File: src/rtl/muldiv_pkg.sv
// Shared definitions for the M-extension issue controller.
//   XLEN          default operand/result width
//   op_e          funct3 encoding of the eight M-extension ops
//   state_e       issue FSM states
//   result_is_hi  true when the op returns the hi half (high product or remainder)
package muldiv_pkg;

    localparam int XLEN = 32;

    typedef enum logic [2:0] {
        OP_MUL    = 3'd0,
        OP_MULH   = 3'd1,
        OP_MULHSU = 3'd2,
        OP_MULHU  = 3'd3,
        OP_DIV    = 3'd4,
        OP_DIVU   = 3'd5,
        OP_REM    = 3'd6,
        OP_REMU   = 3'd7
    } op_e;

    typedef enum logic [2:0] {
        S_IDLE,
        S_ISSUE,
        S_WAIT,
        S_RESP,
        S_DRAIN
    } state_e;

    // The unit returns {hi,lo} = product or {remainder, quotient}.
    function automatic logic result_is_hi(op_e op);
        return !(op inside {OP_MUL, OP_DIV, OP_DIVU});
    endfunction

endpackage

File: src/rtl/muldiv_sign_fix.sv
// Combinational conditional negation for the M-extension datapath.
// Used twice: on the operands (hi=rs1, lo=rs2, wide=0) it yields magnitudes;
// on the unit results it applies the sign correction, either to the whole
// 2*XLEN product (wide=1) or separately to remainder (hi) and quotient (lo).
//   hi_in, lo_in    in   XLEN  values to fix
//   wide            in   1     negate {hi,lo} as one number under neg_hi
//   neg_hi, neg_lo  in   1     negate enables (neg_lo unused when wide=1)
//   hi_out, lo_out  out  XLEN  corrected values
module muldiv_sign_fix #(
    parameter int XLEN = muldiv_pkg::XLEN
) (
    input  logic [XLEN-1:0] hi_in,
    input  logic [XLEN-1:0] lo_in,
    input  logic            wide,
    input  logic            neg_hi,
    input  logic            neg_lo,
    output logic [XLEN-1:0] hi_out,
    output logic [XLEN-1:0] lo_out
);

    logic [2*XLEN-1:0] wide_v;

    always_comb begin
        wide_v = neg_hi ? -{hi_in, lo_in} : {hi_in, lo_in};
        if (wide) begin
            {hi_out, lo_out} = wide_v;
        end else begin
            hi_out = neg_hi ? -hi_in : hi_in;
            lo_out = neg_lo ? -lo_in : lo_in;
        end
    end

endmodule

File: src/rtl/muldiv_issue.sv
// Issue/response controller between the EX stage and an iterative
// shift/add-subtract multiply/divide unit. Handles the divide special cases
// locally, caches the last unit result (keyed on magnitudes and mul/div)
// and applies sign correction to unit results.
//   Clk, Reset                in   clock, synchronous active-high reset
//   req_valid, funct3         in   request and M-extension op
//   rs1_data, rs2_data        in   operands, stable while req_valid
//   kill                      in   abandon the current request
//   stall                     out  freeze the pipeline
//   result, result_valid      out  rd value and its one-cycle strobe
//   unit_execute              out  one-cycle start pulse to the unit
//   unit_a, unit_b, unit_div  out  unsigned magnitudes and mul/div select
//   unit_ready                in   unit done (level, cleared by unit_execute)
//   unit_hi, unit_lo          in   {hi,lo} product or {remainder, quotient}
module muldiv_issue #(
    parameter int XLEN = muldiv_pkg::XLEN
) (
    input  logic            Clk,
    input  logic            Reset,
    input  logic            req_valid,
    input  logic [2:0]      funct3,
    input  logic [XLEN-1:0] rs1_data,
    input  logic [XLEN-1:0] rs2_data,
    input  logic            kill,
    output logic            stall,
    output logic [XLEN-1:0] result,
    output logic            result_valid,
    output logic            unit_execute,
    output logic [XLEN-1:0] unit_a,
    output logic [XLEN-1:0] unit_b,
    output logic            unit_div,
    input  logic            unit_ready,
    input  logic [XLEN-1:0] unit_hi,
    input  logic [XLEN-1:0] unit_lo
);
    import muldiv_pkg::*;

    localparam logic [XLEN-1:0] INT_MIN  = {1'b1, {(XLEN-1){1'b0}}};
    localparam logic [XLEN-1:0] ALL_ONES = '1;

    state_e          state_q, state_d;
    logic            first_q, first_d;
    op_e             op_q, op_d;
    logic            a_neg_q, a_neg_d, b_neg_q, b_neg_d;
    logic [XLEN-1:0] unit_a_q, unit_a_d, unit_b_q, unit_b_d;
    logic            unit_div_q, unit_div_d;
    logic [XLEN-1:0] result_q, result_d;
    logic            cache_v_q, cache_v_d;
    logic [XLEN-1:0] cache_hi_q, cache_hi_d, cache_lo_q, cache_lo_d;
    logic [XLEN-1:0] cache_a_q, cache_a_d, cache_b_q, cache_b_d;
    logic            cache_div_q, cache_div_d;

    op_e             req_op;
    logic            req_div, a_signed, b_signed, req_a_neg, req_b_neg;
    logic            div_zero, div_ovf, cache_hit;
    logic [XLEN-1:0] mag_a, mag_b;

    logic            in_idle, fix_div, fix_a_neg, fix_b_neg;
    op_e             fix_op;
    logic [XLEN-1:0] raw_hi, raw_lo, fix_hi, fix_lo, fix_result;

    always_comb begin
        req_op    = op_e'(funct3);
        req_div   = funct3[2];
        a_signed  = req_op inside {OP_MULH, OP_MULHSU, OP_DIV, OP_REM};
        b_signed  = req_op inside {OP_MULH, OP_DIV, OP_REM};
        req_a_neg = a_signed & rs1_data[XLEN-1];
        req_b_neg = b_signed & rs2_data[XLEN-1];
        div_zero  = req_div && (rs2_data == '0);
        div_ovf   = (req_op inside {OP_DIV, OP_REM}) && (rs1_data == INT_MIN)
                    && (rs2_data == ALL_ONES);
        cache_hit = cache_v_q && (cache_div_q == req_div)
                    && (cache_a_q == mag_a) && (cache_b_q == mag_b);
    end

    muldiv_sign_fix #(.XLEN(XLEN)) u_opnd_fix (
        .hi_in  (rs1_data),
        .lo_in  (rs2_data),
        .wide   (1'b0),
        .neg_hi (req_a_neg),
        .neg_lo (req_b_neg),
        .hi_out (mag_a),
        .lo_out (mag_b)
    );

    // A cache hit is resolved in IDLE with the live request's signs; a unit
    // result is resolved in WAIT with the signs latched at acceptance.
    always_comb begin
        in_idle   = (state_q == S_IDLE);
        fix_op    = in_idle ? req_op    : op_q;
        fix_div   = in_idle ? req_div   : unit_div_q;
        fix_a_neg = in_idle ? req_a_neg : a_neg_q;
        fix_b_neg = in_idle ? req_b_neg : b_neg_q;
        raw_hi    = in_idle ? cache_hi_q : unit_hi;
        raw_lo    = in_idle ? cache_lo_q : unit_lo;
    end

    // Remainder follows the dividend; product and quotient follow sign XOR.
    muldiv_sign_fix #(.XLEN(XLEN)) u_res_fix (
        .hi_in  (raw_hi),
        .lo_in  (raw_lo),
        .wide   (~fix_div),
        .neg_hi (fix_div ? fix_a_neg : (fix_a_neg ^ fix_b_neg)),
        .neg_lo (fix_a_neg ^ fix_b_neg),
        .hi_out (fix_hi),
        .lo_out (fix_lo)
    );

    assign fix_result = result_is_hi(fix_op) ? fix_hi : fix_lo;

    always_comb begin
        state_d     = state_q;
        first_d     = 1'b0;
        op_d        = op_q;
        a_neg_d     = a_neg_q;
        b_neg_d     = b_neg_q;
        unit_a_d    = unit_a_q;
        unit_b_d    = unit_b_q;
        unit_div_d  = unit_div_q;
        result_d    = result_q;
        cache_v_d   = cache_v_q;
        cache_hi_d  = cache_hi_q;
        cache_lo_d  = cache_lo_q;
        cache_a_d   = cache_a_q;
        cache_b_d   = cache_b_q;
        cache_div_d = cache_div_q;
        case (state_q)
            S_IDLE: begin
                if (req_valid && !kill) begin
                    if (div_zero) begin
                        result_d = result_is_hi(req_op) ? rs1_data : ALL_ONES;
                        state_d  = S_RESP;
                    end else if (div_ovf) begin
                        result_d = result_is_hi(req_op) ? '0 : INT_MIN;
                        state_d  = S_RESP;
                    end else if (cache_hit) begin
                        result_d = fix_result;
                        state_d  = S_RESP;
                    end else begin
                        unit_a_d   = mag_a;
                        unit_b_d   = mag_b;
                        unit_div_d = req_div;
                        op_d       = req_op;
                        a_neg_d    = req_a_neg;
                        b_neg_d    = req_b_neg;
                        state_d    = S_ISSUE;
                    end
                end
            end
            S_ISSUE: begin
                state_d = kill ? S_DRAIN : S_WAIT;
                first_d = 1'b1;
            end
            S_WAIT: begin
                // unit_ready is stale from the previous op in the first cycle.
                if (kill) begin
                    state_d = S_DRAIN;
                    first_d = 1'b1;
                end else if (!first_q && unit_ready) begin
                    result_d    = fix_result;
                    cache_v_d   = 1'b1;
                    cache_hi_d  = unit_hi;
                    cache_lo_d  = unit_lo;
                    cache_a_d   = unit_a_q;
                    cache_b_d   = unit_b_q;
                    cache_div_d = unit_div_q;
                    state_d     = S_RESP;
                end
            end
            S_RESP:  state_d = S_IDLE;
            S_DRAIN: begin
                if (!first_q && unit_ready) begin
                    state_d = S_IDLE;
                end
            end
            default: state_d = S_IDLE;
        endcase
    end

    always_ff @(posedge Clk) begin
        if (Reset) begin
            state_q    <= S_IDLE;
            first_q    <= 1'b0;
            cache_v_q  <= 1'b0;
            result_q   <= '0;
            unit_a_q   <= '0;
            unit_b_q   <= '0;
            unit_div_q <= 1'b0;
        end else begin
            state_q    <= state_d;
            first_q    <= first_d;
            cache_v_q  <= cache_v_d;
            result_q   <= result_d;
            unit_a_q   <= unit_a_d;
            unit_b_q   <= unit_b_d;
            unit_div_q <= unit_div_d;
        end
    end

    // Data-only state; meaningless while cache_v_q / the FSM say so.
    always_ff @(posedge Clk) begin
        op_q        <= op_d;
        a_neg_q     <= a_neg_d;
        b_neg_q     <= b_neg_d;
        cache_hi_q  <= cache_hi_d;
        cache_lo_q  <= cache_lo_d;
        cache_a_q   <= cache_a_d;
        cache_b_q   <= cache_b_d;
        cache_div_q <= cache_div_d;
    end

    assign result_valid = (state_q == S_RESP) && !kill;
    assign stall        = req_valid && !result_valid && !kill && !Reset;
    assign unit_execute = (state_q == S_ISSUE);
    assign result       = result_q;
    assign unit_a       = unit_a_q;
    assign unit_b       = unit_b_q;
    assign unit_div     = unit_div_q;

endmodule
File: config.mk
export PLATFORM = asap7
export DESIGN_NAME = muldiv_issue
export DESIGN_NICKNAME = d
export VERILOG_FILES = /design/src/rtl/muldiv_pkg.sv /design/src/rtl/muldiv_sign_fix.sv /design/src/rtl/muldiv_issue.sv
export SDC_FILE = /design/constraint.sdc
export NUM_CORES = 1
export LEC_CHECK = 0
export BUFFER_PORTS_ARGS = -buffer_cell BUFx2_ASAP7_75t_R
export CAP_MARGIN = 15
export CORE_ASPECT_RATIO = 0.75
export CORE_MARGIN = 1
export CORE_UTILIZATION = 54
export CORNER = BC
export DETAILED_ROUTE_END_ITERATION = 6
export PLACE_DENSITY = 0.79
export SLEW_MARGIN = 10
export SYNTH_ARGS = -nofsm -noshare
export SYNTH_HDL_FRONTEND = slang
export SYNTH_SLANG_ARGS = --single-unit
File: constraint.sdc
# times in ps, capacitances in fF
create_clock -name Clk -period 356 [get_ports Clk]
set_clock_uncertainty 15 [all_clocks]
set_input_delay 17.8 -clock Clk [delete_from_list [all_inputs] [get_ports Clk]]
set_output_delay 17.8 -clock Clk [all_outputs]
set_load 1 [all_outputs]
After elaboration in Yosys (flattened, before gate mapping)
Index checks and enable logic that the tools add are counted.
{ "totals": {"inputBits": 136, "wordCells": 114, "ff_bits": 236, "output_inout_bits": 100} }
{ "classes": {"n_addsub": 5, "bitwise": 7, "n_mux": 35, "eq_ne": 22, "reduce_logical": 30} }
{ "op_table": {"columns": ["operator", "n"], "rows": [
  ["$mux W32", 17],
  ["$neg A32 Y32", 4],
  ["$eq A32 B32 Y1", 2],
  ["$eq A32 B32 Y1 const B", 2],
  ["$mux W64", 1],
  ["$neg A64 Y64", 1],
  ["$pmux W32 S2", 1],
  ["$logic_not A32 Y1", 1],
  ["$eq A3 B3 Y1 const B", 6],
  ["$mux W3", 6],
  ["$logic_and A1 B1 Y1", 12],
  ["$pmux W3 S4", 1],
  ["$reduce_and A5 Y1", 2],
  ["$eq A3 B2 Y1 const B", 3],
  ["$logic_not A3 Y1", 3],
  ["$reduce_bool A3 Y1", 3],
  ["$eq A3 B1 Y1 const B", 2],
  ["$mux W2", 3],
  ["$ne A2 B2 Y1 const B", 3],
  ["$reduce_and A3 Y1", 2],
  ["$mux W1", 5],
  ["$logic_not A1 Y1", 4],
  ["$ne A4 B4 Y1 const B", 1],
  ["$not A1 Y1", 4],
  ["8 further kinds", 10]
]} }

Logic depth before layout (Yosys ltp)
Gate-level depths: netlist of the first run.
{ "depth": {"ltp_word": 14, "depth_mapped": 16, "mapped_depth_nobuf": 10} }

Modules after synthesis
A second synthesis of the first run with hierarchy kept.
{ "hier_totals": {"cells_unflattened": 1966, "area_unflattened_um2": 238.106} }
{ "by_module_without_submodules": {"columns": ["mod", "seq_area_each_um2", "area_per_inst_um2", "cells_per_inst", "n_inst"], "rows": [
  ["muldiv_issue", 68.818, 179.144, 1446, 1],
  ["muldiv_sign_fix (u_opnd_fix)", 0.000, 31.814, 284, 1],
  ["muldiv_sign_fix (u_res_fix)", 0.000, 27.148, 236, 1]
]} }

Worst setup path before layout of the first run
No wires, ideal clock.
{ "synth_path": {"kind": "input to register", "from": "input port rs2_data[0]", "to": "register result_q[21] (netlist: result[21])", "path_slack_ps": -25.9, "n_path_buf": 4, "arrival_ps": 351.8, "setup_time_ps": 15.0, "required_time_ps": 326.0, "stages": 14, "path_cell_list": "BUFx4f > OR4x1 > BUFx3 > OR4x1 > BUFx4f > OR4x1 > AO21x1 > AOI22x1 > AND5x1 > AND5x1 > AND4x1 > BUFx2 > OA31x2 > OA21x2"} }
{ "synth_between": {"elab_chain_len": 6, "elab_cells_between_ends": 14, "cone_classes": "add/sub (1); eq/ne (3); mux (5); reduce/logical (5)"} }
{ "synth_rtl": {"columns": ["element", "line", "source"], "rows": [
  ["start: declaration", "muldiv_issue.sv:23", "input logic [XLEN-1:0] rs2_data,"],
  ["$neg A32 Y32 / $eq A32 B32 Y1 (equally long branches)", "muldiv_sign_fix.sv:29, muldiv_issue.sv:71", null],
  ["$mux W32 / $logic_and A1 B1 Y1 (equally long branches)", "muldiv_sign_fix.sv:29, muldiv_issue.sv:71", null],
  ["$eq A32 B32 Y1 / $mux W32 (equally long branches)", "muldiv_issue.sv:73, muldiv_issue.sv:133", null],
  ["$logic_and A1 B1 Y1 / $mux W32 (equally long branches)", "muldiv_issue.sv:73, muldiv_issue.sv:130", null],
  ["$ne A4 B4 Y1 (no source line) / $mux W32 (equally long branches)", null, null],
  ["$reduce_and A5 Y1 (no source line) / $pmux W32 S2 (equally long branches)", null, null],
  ["end signal: assignment", "muldiv_issue.sv:193", "result_q <= result_d;"],
  ["end: declaration", "muldiv_issue.sv:47", "logic [XLEN-1:0] result_q, result_d;"]
]} }
Parallel ways exist; a longest one is shown, timed or not. The select of a mux whose other input is x is not followed.
A chain may end at the register's enable or synchronous reset.

Worst setup path after layout of the first run
{ "layout_path": {"from": "register state_q[1]", "to": "register result_q[2] (netlist: result[2])"} }
{ "layout_between": {"elab_chain_len": 12, "elab_cells_between_ends": 36, "cone_classes": "add/sub (3); eq/ne (7); mux (20); bitwise (1); reduce/logical (5)"} }
{ "layout_rtl": {"columns": ["element", "line", "source"], "rows": [
  ["start: declaration", "muldiv_issue.sv:41", "state_e state_q, state_d;"],
  ["start signal: assignment", "muldiv_issue.sv:190", "state_q <= state_d;"],
  ["branches (longest 12 deep; another with $neg A64 Y64)", null, null]
]} }
Parallel ways; which one is timed is not known. The select of a mux whose other input is x is not followed.

==> summary.txt, run 1 <==
Timing
  • Final Hold Vio Count: 0
  • Minimum clock period: 354 ps
  • Worst rel slew slack: between 40 and 50%
  • Max Fclk: 2830 MHz
  • Max Slew Vio Count: 0
  • Slew at the pin closest to its max-slew limit: about 160 ps
  • Min setup slack post-route: 2.02 ps
  • Period utilization: 99.4%
  • WHS: roughly 1.9 ps
  • Final Setup Violations: 0

GRT
  • Grt M4 use: under 10%
  • GRT busiest layer: M2
  • Vias in the first global route: about 23000
  • GRT M3 Usage: between 30% and 40%
  • Overflow after GRT: 0
  • M2 usage: about two fifths
  • Largest net degree at the start of global routing: 45
  • Total Routing Usage GR: ~17%
  • First-pass GRT wire length: ~13000 um

Place
  • Detailed Place HPWL: approximately 6300 um
  • Pre-CTS setup slack: -40.0 ps
  • IO Port Bufs: 235
  • Gpl congestion: 0.688

Die
  • Num rows: 70
  • IO Count: roughly 240
  • Die ar.: 582 sq um
  • Starting Density: a little over half
  • Die Width: 27.5 um
  • Die Ht: ~21 um
  • CORE AREA: slightly below 500 sq um

Setup path
  • R2R Path End: result[2]
  • CP peak stage delay: between 40 and 50 ps
  • Cell Chain, Critical Path: BUFx3 -> NAND3x2 -> BUFx3 -> AO21x1 -> AND3x1 -> BUFx3 -> AND3x1 -> AO21x1 -> OA21x2 -> XNOR2x2 -> OA222x2 -> AOI211x1
  • Worst reg-to-reg path cell count: 12
  • Most Frequent Cell on Critical Path: BUFx3
  • Setup CP Type: flip-flop to flip-flop
  • CP Depth: 12
  • Slowest cell on crit path: DFFHQNx1
  • Type of origin of the critical path: flip-flop
  • Critical Path Start: state_q[1]
  • Worst path top cell family by delay: compound AO/OA/AOI/OAI gates
  • Endpoint arrival time on the critical path: 387 ps
  • Register-to-register setup slack: 2 ps
  • WP data required: 389 ps
  • CP Max Fanout: 17
  • R2r startpoint: state_q[1]
  • Crit. End Element: flip-flop
  • CP Buf/Inv Count: 3
  • Worst Setup EP: result[2]

Hold path
  • Hold path startpoint: kill
  • Worst Hold Class: input pin to flip-flop

Power
  • Sequential share of power: 23.2%
  • Leak pwr: approximately 230 nW
  • Clock power frac: under 10%
  • Net Switching: approximately 3.5 mW
  • Internal Pwr Total: between 5 and 6 mW
  • P per Cell Area: 27400 mW/mm^2
  • Max VDD drop: between 10 and 15 mV
  • Comb power frac: between 60% and 70%
  • Sw frac: roughly 39%

Routing
  • Residual DRC: 0
  • DR vias: 25400
  • Vias/cell: approximately 8.3
  • DRT iter0 DRCs: about 660
  • Final wirelength: 8600 um
  • Number of antenna-violating nets in the routed design: 0
  • DRT Pass-1 Iters: 6
  • Wire per inst: 2.81 um

Logic synthesis
  • Syn Std Cell Area: approximately 260 sq um
  • Post-synth top area share: 26.1%
  • Most common cell in the netlist: DFFHQNx1
  • Mapped Cells: around 2200
  • Commonest cells in the netlist: DFFHQNx1, AO21x1, OA21x2
  • Flip-flop and latch count after synthesis: 236
  • Syn_area_per_cell: roughly 0.12 sq um
  • YS warnings: 1
  • Synth Flop Type: DFFHQNx1
  • Post-synthesis cell type count: 40
  • Dominant cells by area after synthesis: DFFHQNx1, OA21x2, XNOR2x2
  • Syn_nets: between 2000 and 2500
  • Post-synth ARST share: 0%
  • Synth area leader: DFFHQNx1
  • Sequential share of the synthesized area: a little over a quarter

Final layout
  • Area delta synth->final: 26.0%
  • Nets: 3011
  • Final Core Density: ~69%
  • Ant diodes: 0
  • Share of cells above drive strength 1: between 50% and 60%

Run
  • Max-Cap Viols: 0

Status
  • Status: complete, no violations

Clock network
  • Worst-Skew Late Latency: 67 ps
  • H-tree Lvls: 1
  • Clk sink count: ~240
  • Cts bufs inserted: 14
  • CTS tree: done
  • Max clock buf depth: 3
  • Root Buffer: BUFx8
  • Worst-path clk slew: between 15 and 20 ps
-- registers in the layout, indices dropped and copies added, names as in the netlist --
signal,count
result,32
unit_div,1
state_q,3
first_q,1
op_q,3
cache_lo_q,32
a_neg_q,1
b_neg_q,1
cache_b_q,32
cache_v_q,1
cache_div_q,1
unit_a,32
cache_hi_q,32
cache_a_q,32
unit_b,32
-- layout by cell type, fill, tap and decap left out, types with 5 or more instances in the layout --
cell / n
AND2x2: 53
AND3x1: 81
AND4x1: 53
AND5x1: 42
AO21x1: 201
AO221x1: 26
AO31x2: 5
AO32x1: 13
AOI211x1: 38
AOI21x1: 16
AOI221x1: 6
AOI22x1: 11
BUFx16f: 12
BUFx2: 570
BUFx3: 253
BUFx6f: 40
DFFHQNx1: 236
INVx1: 162
NAND2x1: 141
NAND3x1: 12
NOR2x1: 164
NOR3x1: 14
OA211x2: 74
OA21x2: 197
OA222x2: 8
OA22x2: 5
OA31x2: 11
OAI21x1: 27
OR2x2: 47
OR3x1: 96
OR4x1: 34
OR5x1: 19
XNOR2x2: 115
XOR2x2: 66
-- power groups by stage --
stage | logic, mW | clock network [mW] | registers (mW)
floorplan | 4.74 | 0 | 2.07
global placement | 5.60 | 0 | 2.12
detailed placement | 5.66 | 0 | 2.12
CTS | 5.92 | 0.859 | 2.09
global route | 6.23 | 0.886 | 2.13
finish | 6.12 | 0.864 | 2.11
-- cells by family (layout without fill, tap and decap cells) --
logic type      after synthesis  in the layout  synth area share, %
flops                       236            236                 26.1
fa+ha+maj                     1              1               0.0497
compound gates              642            642                 27.4
xor+xnor                    183            183                 11.1
buf+inv                     342           1051                 7.87
simple gates                770            770                 27.5
-- worst register-to-register path, delay by kind of cell (launching register included) --
family,cells,stage delay [ps]
xor+xnor,1,26
simple gates,3,82
compound gates,5,102
buf+inv,3,72
flops,1,41
-- through the flow --
stage / cell area [sq um] / total power [mW] / setup TNS (ps) / instances
6_report: 333 / 9.10 / 0 / 3059
5_1_grt: 333 / 9.25 / -1.26 / 3059
4_1_cts: 331 / 8.87 / 0 / 3053
3_5_place_dp: 301 / 7.78 / -2867 / 2695
3_3_place_gp: 301 / 7.72 / -2443 / 2695
2_1_floorplan: 266 / 6.81 / -799 / 2174
-- what timing repair did --
action / CTS / global route
setup buffers: 0 / 5
setup endpoints to repair: 1 / 21
pin swaps: 1 / 3
gates cloned: 0 / 1
endpoints found under the hold margin: 124 / 0
gates resized for setup: 2 / 11
hold buffers: 334 / 0
-- worst min path at each step --
stage,endpoint,cells after the start
after detailed placement,op_q[1],1
after floorplan,cache_hi_q[4],1
after global routing,cache_hi_q[11],6
after global placement,op_q[1],1
final,state_q[0],5
after CTS,cache_hi_q[11],6
-- per-layer routing --
| metal | vias up | part of all wire, % | wire [um] |
|---|---|---|---|
| M1 | 9071 | - | - |
| M6 | 4 | 0.12 | 10 |
| M7 | - | 0.035 | 3 |
| M2 | 13200 | 32 | 2790 |
| M4 | 363 | 19 | 1660 |
| M5 | 18 | 3.9 | 337 |
| M3 | 2737 | 44 | 3810 |
-- cell type report --
cell class	instances	area (sq um)
multi-input cells	1596	175
clock inverters	4	0.612
flip-flops and latches	236	68.8
clock buffers	20	5.83
inverters	162	7.09
repair buffers	865	69.9
well taps	176	5.13
fillers	2254	149
Note: power is estimated with default switching activity, not from simulation.
==> run 2: changes to the inputs <==
--- a/config.mk
+++ b/config.mk
@@ -9,10 +9,11 @@
 export CAP_MARGIN = 15
 export CORE_ASPECT_RATIO = 0.75
 export CORE_MARGIN = 1
-export CORE_UTILIZATION = 54
+export CORE_UTILIZATION = 55
 export CORNER = BC
+export CTS_BUF_LIST = BUFx4_ASAP7_75t_R BUFx8_ASAP7_75t_R
 export DETAILED_ROUTE_END_ITERATION = 6
-export PLACE_DENSITY = 0.79
+export PLACE_DENSITY = 0.8
 export SLEW_MARGIN = 10
 export SYNTH_ARGS = -nofsm -noshare
 export SYNTH_HDL_FRONTEND = slang
==> summary.txt, run 2 (synthesis results as in run 1) <==
Status
  • Status: finished with violations
  • Failing checks: setup timing

Setup path
  • CP peak stage delay: 44 ps (+3 ps)
  • Type of origin of the critical path: flip-flop
  • CP Max Fanout: 10 (-7)
  • Endpoint arrival time on the critical path: 394 ps (+6 ps)
  • Worst reg-to-reg path cell count: 13 (+1)
  • WP data required: 391 ps (about the same)
  • Slowest cell on crit path: DFFHQNx1
  • R2r startpoint: state_q[0]
  • Register-to-register setup slack: -3 ps (-5 ps)
  • Critical Path Start: state_q[0]
  • R2R Path End: result[24]
  • Most Frequent Cell on Critical Path: BUFx3
  • Setup CP Type: flip-flop to flip-flop
  • Cell Chain, Critical Path: BUFx3 -> BUFx3 -> AND5x1 -> AO21x1 -> AND2x2 -> AND4x1 -> BUFx3 -> AND3x2 -> OA211x2 -> AND2x2 -> XNOR2x2 -> OA222x2 -> AOI211x1
  • Crit. End Element: flip-flop

Clock network
  • Worst-path clk slew: 14 ps (about the same)
  • Worst-Skew Late Latency: 68 ps (about the same)
  • Clk sink count: 236 (unchanged)
  • H-tree Lvls: 1 (unchanged)
  • Cts bufs inserted: 28 (+14)
  • Root Buffer: BUFx8
  • CTS tree: done
  • Max clock buf depth: 3 (unchanged)

Final layout
  • Area of the multi-input gates: 175 sq um (about the same)
  • Area delta synth->final: 27.4%
  • Fillers: 2124 (-5.8%)
  • Share of cells above drive strength 1: 52.7% (+1.1 points)
  • FF/Latch Area: 68.8 sq um (about the same)
  • Most frequent cells in the layout: BUFx2, BUFx3, DFFHQNx1, AO21x1, OA21x2
  • Ant diodes: 0 (unchanged)
  • Most common cell after layout, fill and taps aside: BUFx2
  • Nets: 3058 (+1.6%)

Place
  • Pre-CTS setup slack: -26.0 ps (+13.9 ps)
  • Detailed Place HPWL: 6190 um (-1.6%)
  • Gpl congestion: 0.710 (+3.3%)
  • IO Port Bufs: 235 (unchanged)

Routing
  • Top routing layer used: M7
  • DRT Pass-1 Iters: 4 (-2)
  • WL M3: 3810 um (+0.13%)
  • Final wirelength: 8850 um (+2.9%)
  • Residual DRC: 0 (unchanged)
  • Routed M4 length: 1800 um (+8.0%)
  • DRT M2 WL: 2730 um (-1.9%)
  • Vias/cell: 8.38 (+0.82%)
  • Wire per inst: 2.84 um (+0.98%)
  • DRT iter0 DRCs: 685 (+3.5%)
  • DR vias: 26100 (+2.7%)
  • Number of antenna-violating nets in the routed design: 0 (unchanged)

Power
  • Sw frac: 38.6% (+0.040 points)
  • Comb power frac: 67.0% (-0.3 points)
  • Max VDD drop: 11.2 mV (-9.9%)
  • Leak pwr: 229 nW (+0.85%)
  • P per Cell Area: 27400 mW/mm^2 (+0.28%)
  • Internal Pwr Total: 5.66 mW (+1.3%)
  • Tot Pwr: 9.23 mW (+1.4%)
  • Sequential share of power: 23.1% (about the same)
  • Net Switching: 3.57 mW (+1.5%)
  • Clock power frac: 9.9% (+0.4 points)

Hold path
  • Worst Hold Class: input pin to flip-flop
  • End of the worst hold path: first_q
  • WHS Path Cells: 6 (+1)
  • Hold path startpoint: kill

GRT
  • Vias in the first global route: 23000 (+1.9%)
  • Overflow after GRT: 0 (unchanged)
  • Total Routing Usage GR: 17.8% (+0.87 points)
  • First-pass GRT wire length: 12800 um (+2.0%)
  • Largest net degree at the start of global routing: 46 (+2.2%)

Die
  • Num rows: 69 (-1.4%)
  • IO Count: 236 (unchanged)
  • Die Ht: 21.0 um (-0.83%)
  • CORE AREA: 471 sq um (-2.3%)
  • Die Width: 27.3 um (-0.85%)
  • Die ar.: 573 sq um (-1.7%)
  • Starting Density: 56.1% (+1.3 points)

Timing
  • Minimum clock period: 359 ps (+5.14 ps)
  • Period utilization: 101% (+1.4 points)
  • Min setup slack post-route: -3.11 ps (-5.14 ps)
  • Final Setup Violations: 7 (+7)
  • Max Fclk: 2780 MHz (-1.4%)
  • Worst rel slew slack: 45.2% (-4.7 points)
  • Setup repair after global routing missed its margin: true
  • Slew at the pin closest to its max-slew limit: 175 ps (+15.0 ps)
  • Setup_tns: -6.91 ps (-6.91 ps)
  • Final Hold Vio Count: 0 (unchanged)
  • Max Slew Vio Count: 0 (unchanged)

Run
  • Max-Cap Viols: 0 (unchanged)
[run 2: cell types whose count changed in the layout (fill, tap and decap cells not counted), sizes merged]
| cell | delta |
|---|---|
| BUF | +60 |
| CKINVDC | -1 |
| INV | +2 |
[run 2: area by class of cell]
class                           count  share of cell area [%]
Clock inverter                      5                  0.0910
Multi-Input combinational cell   1596                    52.1
Tap cell                          173                    1.50
Inverter                          162                    2.11
Timing Repair Buffer              898                    21.6
Clock buffer                       47                    2.16
Sequential cell                   236                    20.5
[run 2: power groups by stage]
stage | logic (mW) | registers, mW | clock network, mW
2_1_floorplan | 4.74 | 2.07 | 0
3_3_place_gp | 5.58 | 2.13 | 0
3_5_place_dp | 5.63 | 2.13 | 0
4_1_cts | 5.90 | 2.11 | 0.901
5_1_grt | 6.29 | 2.15 | 0.937
6_report | 6.18 | 2.13 | 0.913
[run 2: how the worst max path moves through the flow]
stage | endpoint | slack [ps]
5_1_grt | result[24] | -6
2_1_floorplan | unit_b[12] | -14
3_3_place_gp | unit_b[5] | -22
6_report | result[24] | -3
4_1_cts | result[24] | 2
3_5_place_dp | unit_b[5] | -26
[run 2: layer usage]
| layer | vias up | global-route usage (%) |
|---|---|---|
| M1 | 9181 | - |
| M2 | 13400 | 41.4 |
| M3 | 3010 | 32.9 |
| M4 | 490 | 8.22 |
| M5 | 24 | 4.68 |
| M6 | 4 | 0.252 |
| M7 | - | 0.129 |
[run 2: timing repair]
item | 4_1_cts | 5_1_grt
setup buffers | 0 | 7
gates resized for setup | 2 | 14
cloned | 0 | 1
hold buffers | 356 | 0
pin swaps | 0 | 4
endpoints found under the setup margin | 1 | 23
hold endpoints to repair | 132 | 0
[run 2: per-stage QoR]
| step | std cells | hold WS (ps) | util (%) | area, sq um |
|---|---|---|---|---|
| 2_1_floorplan | 2174 | 6.38 | - | 266 |
| 3_3_place_gp | 2701 | 19.3 | 64.0 | 301 |
| 3_5_place_dp | 2701 | 19.6 | 64.0 | 301 |
| 4_1_cts | 3109 | 0.0266 | 71.2 | 335 |
| 5_1_grt | 3117 | 0.911 | 71.4 | 336 |
| 6_report | 3117 | 1.31 | 71.4 | 336 |
[run 2: critical path, delay by kind of cell (launching register included)]
kind,cells,cell delay (ps)
xor gates and xnor gates,1,24
AOI/OAI and AO/OA,4,76
buffers and inverters,3,59
DFF,1,44
and+or+nand+nor,5,119
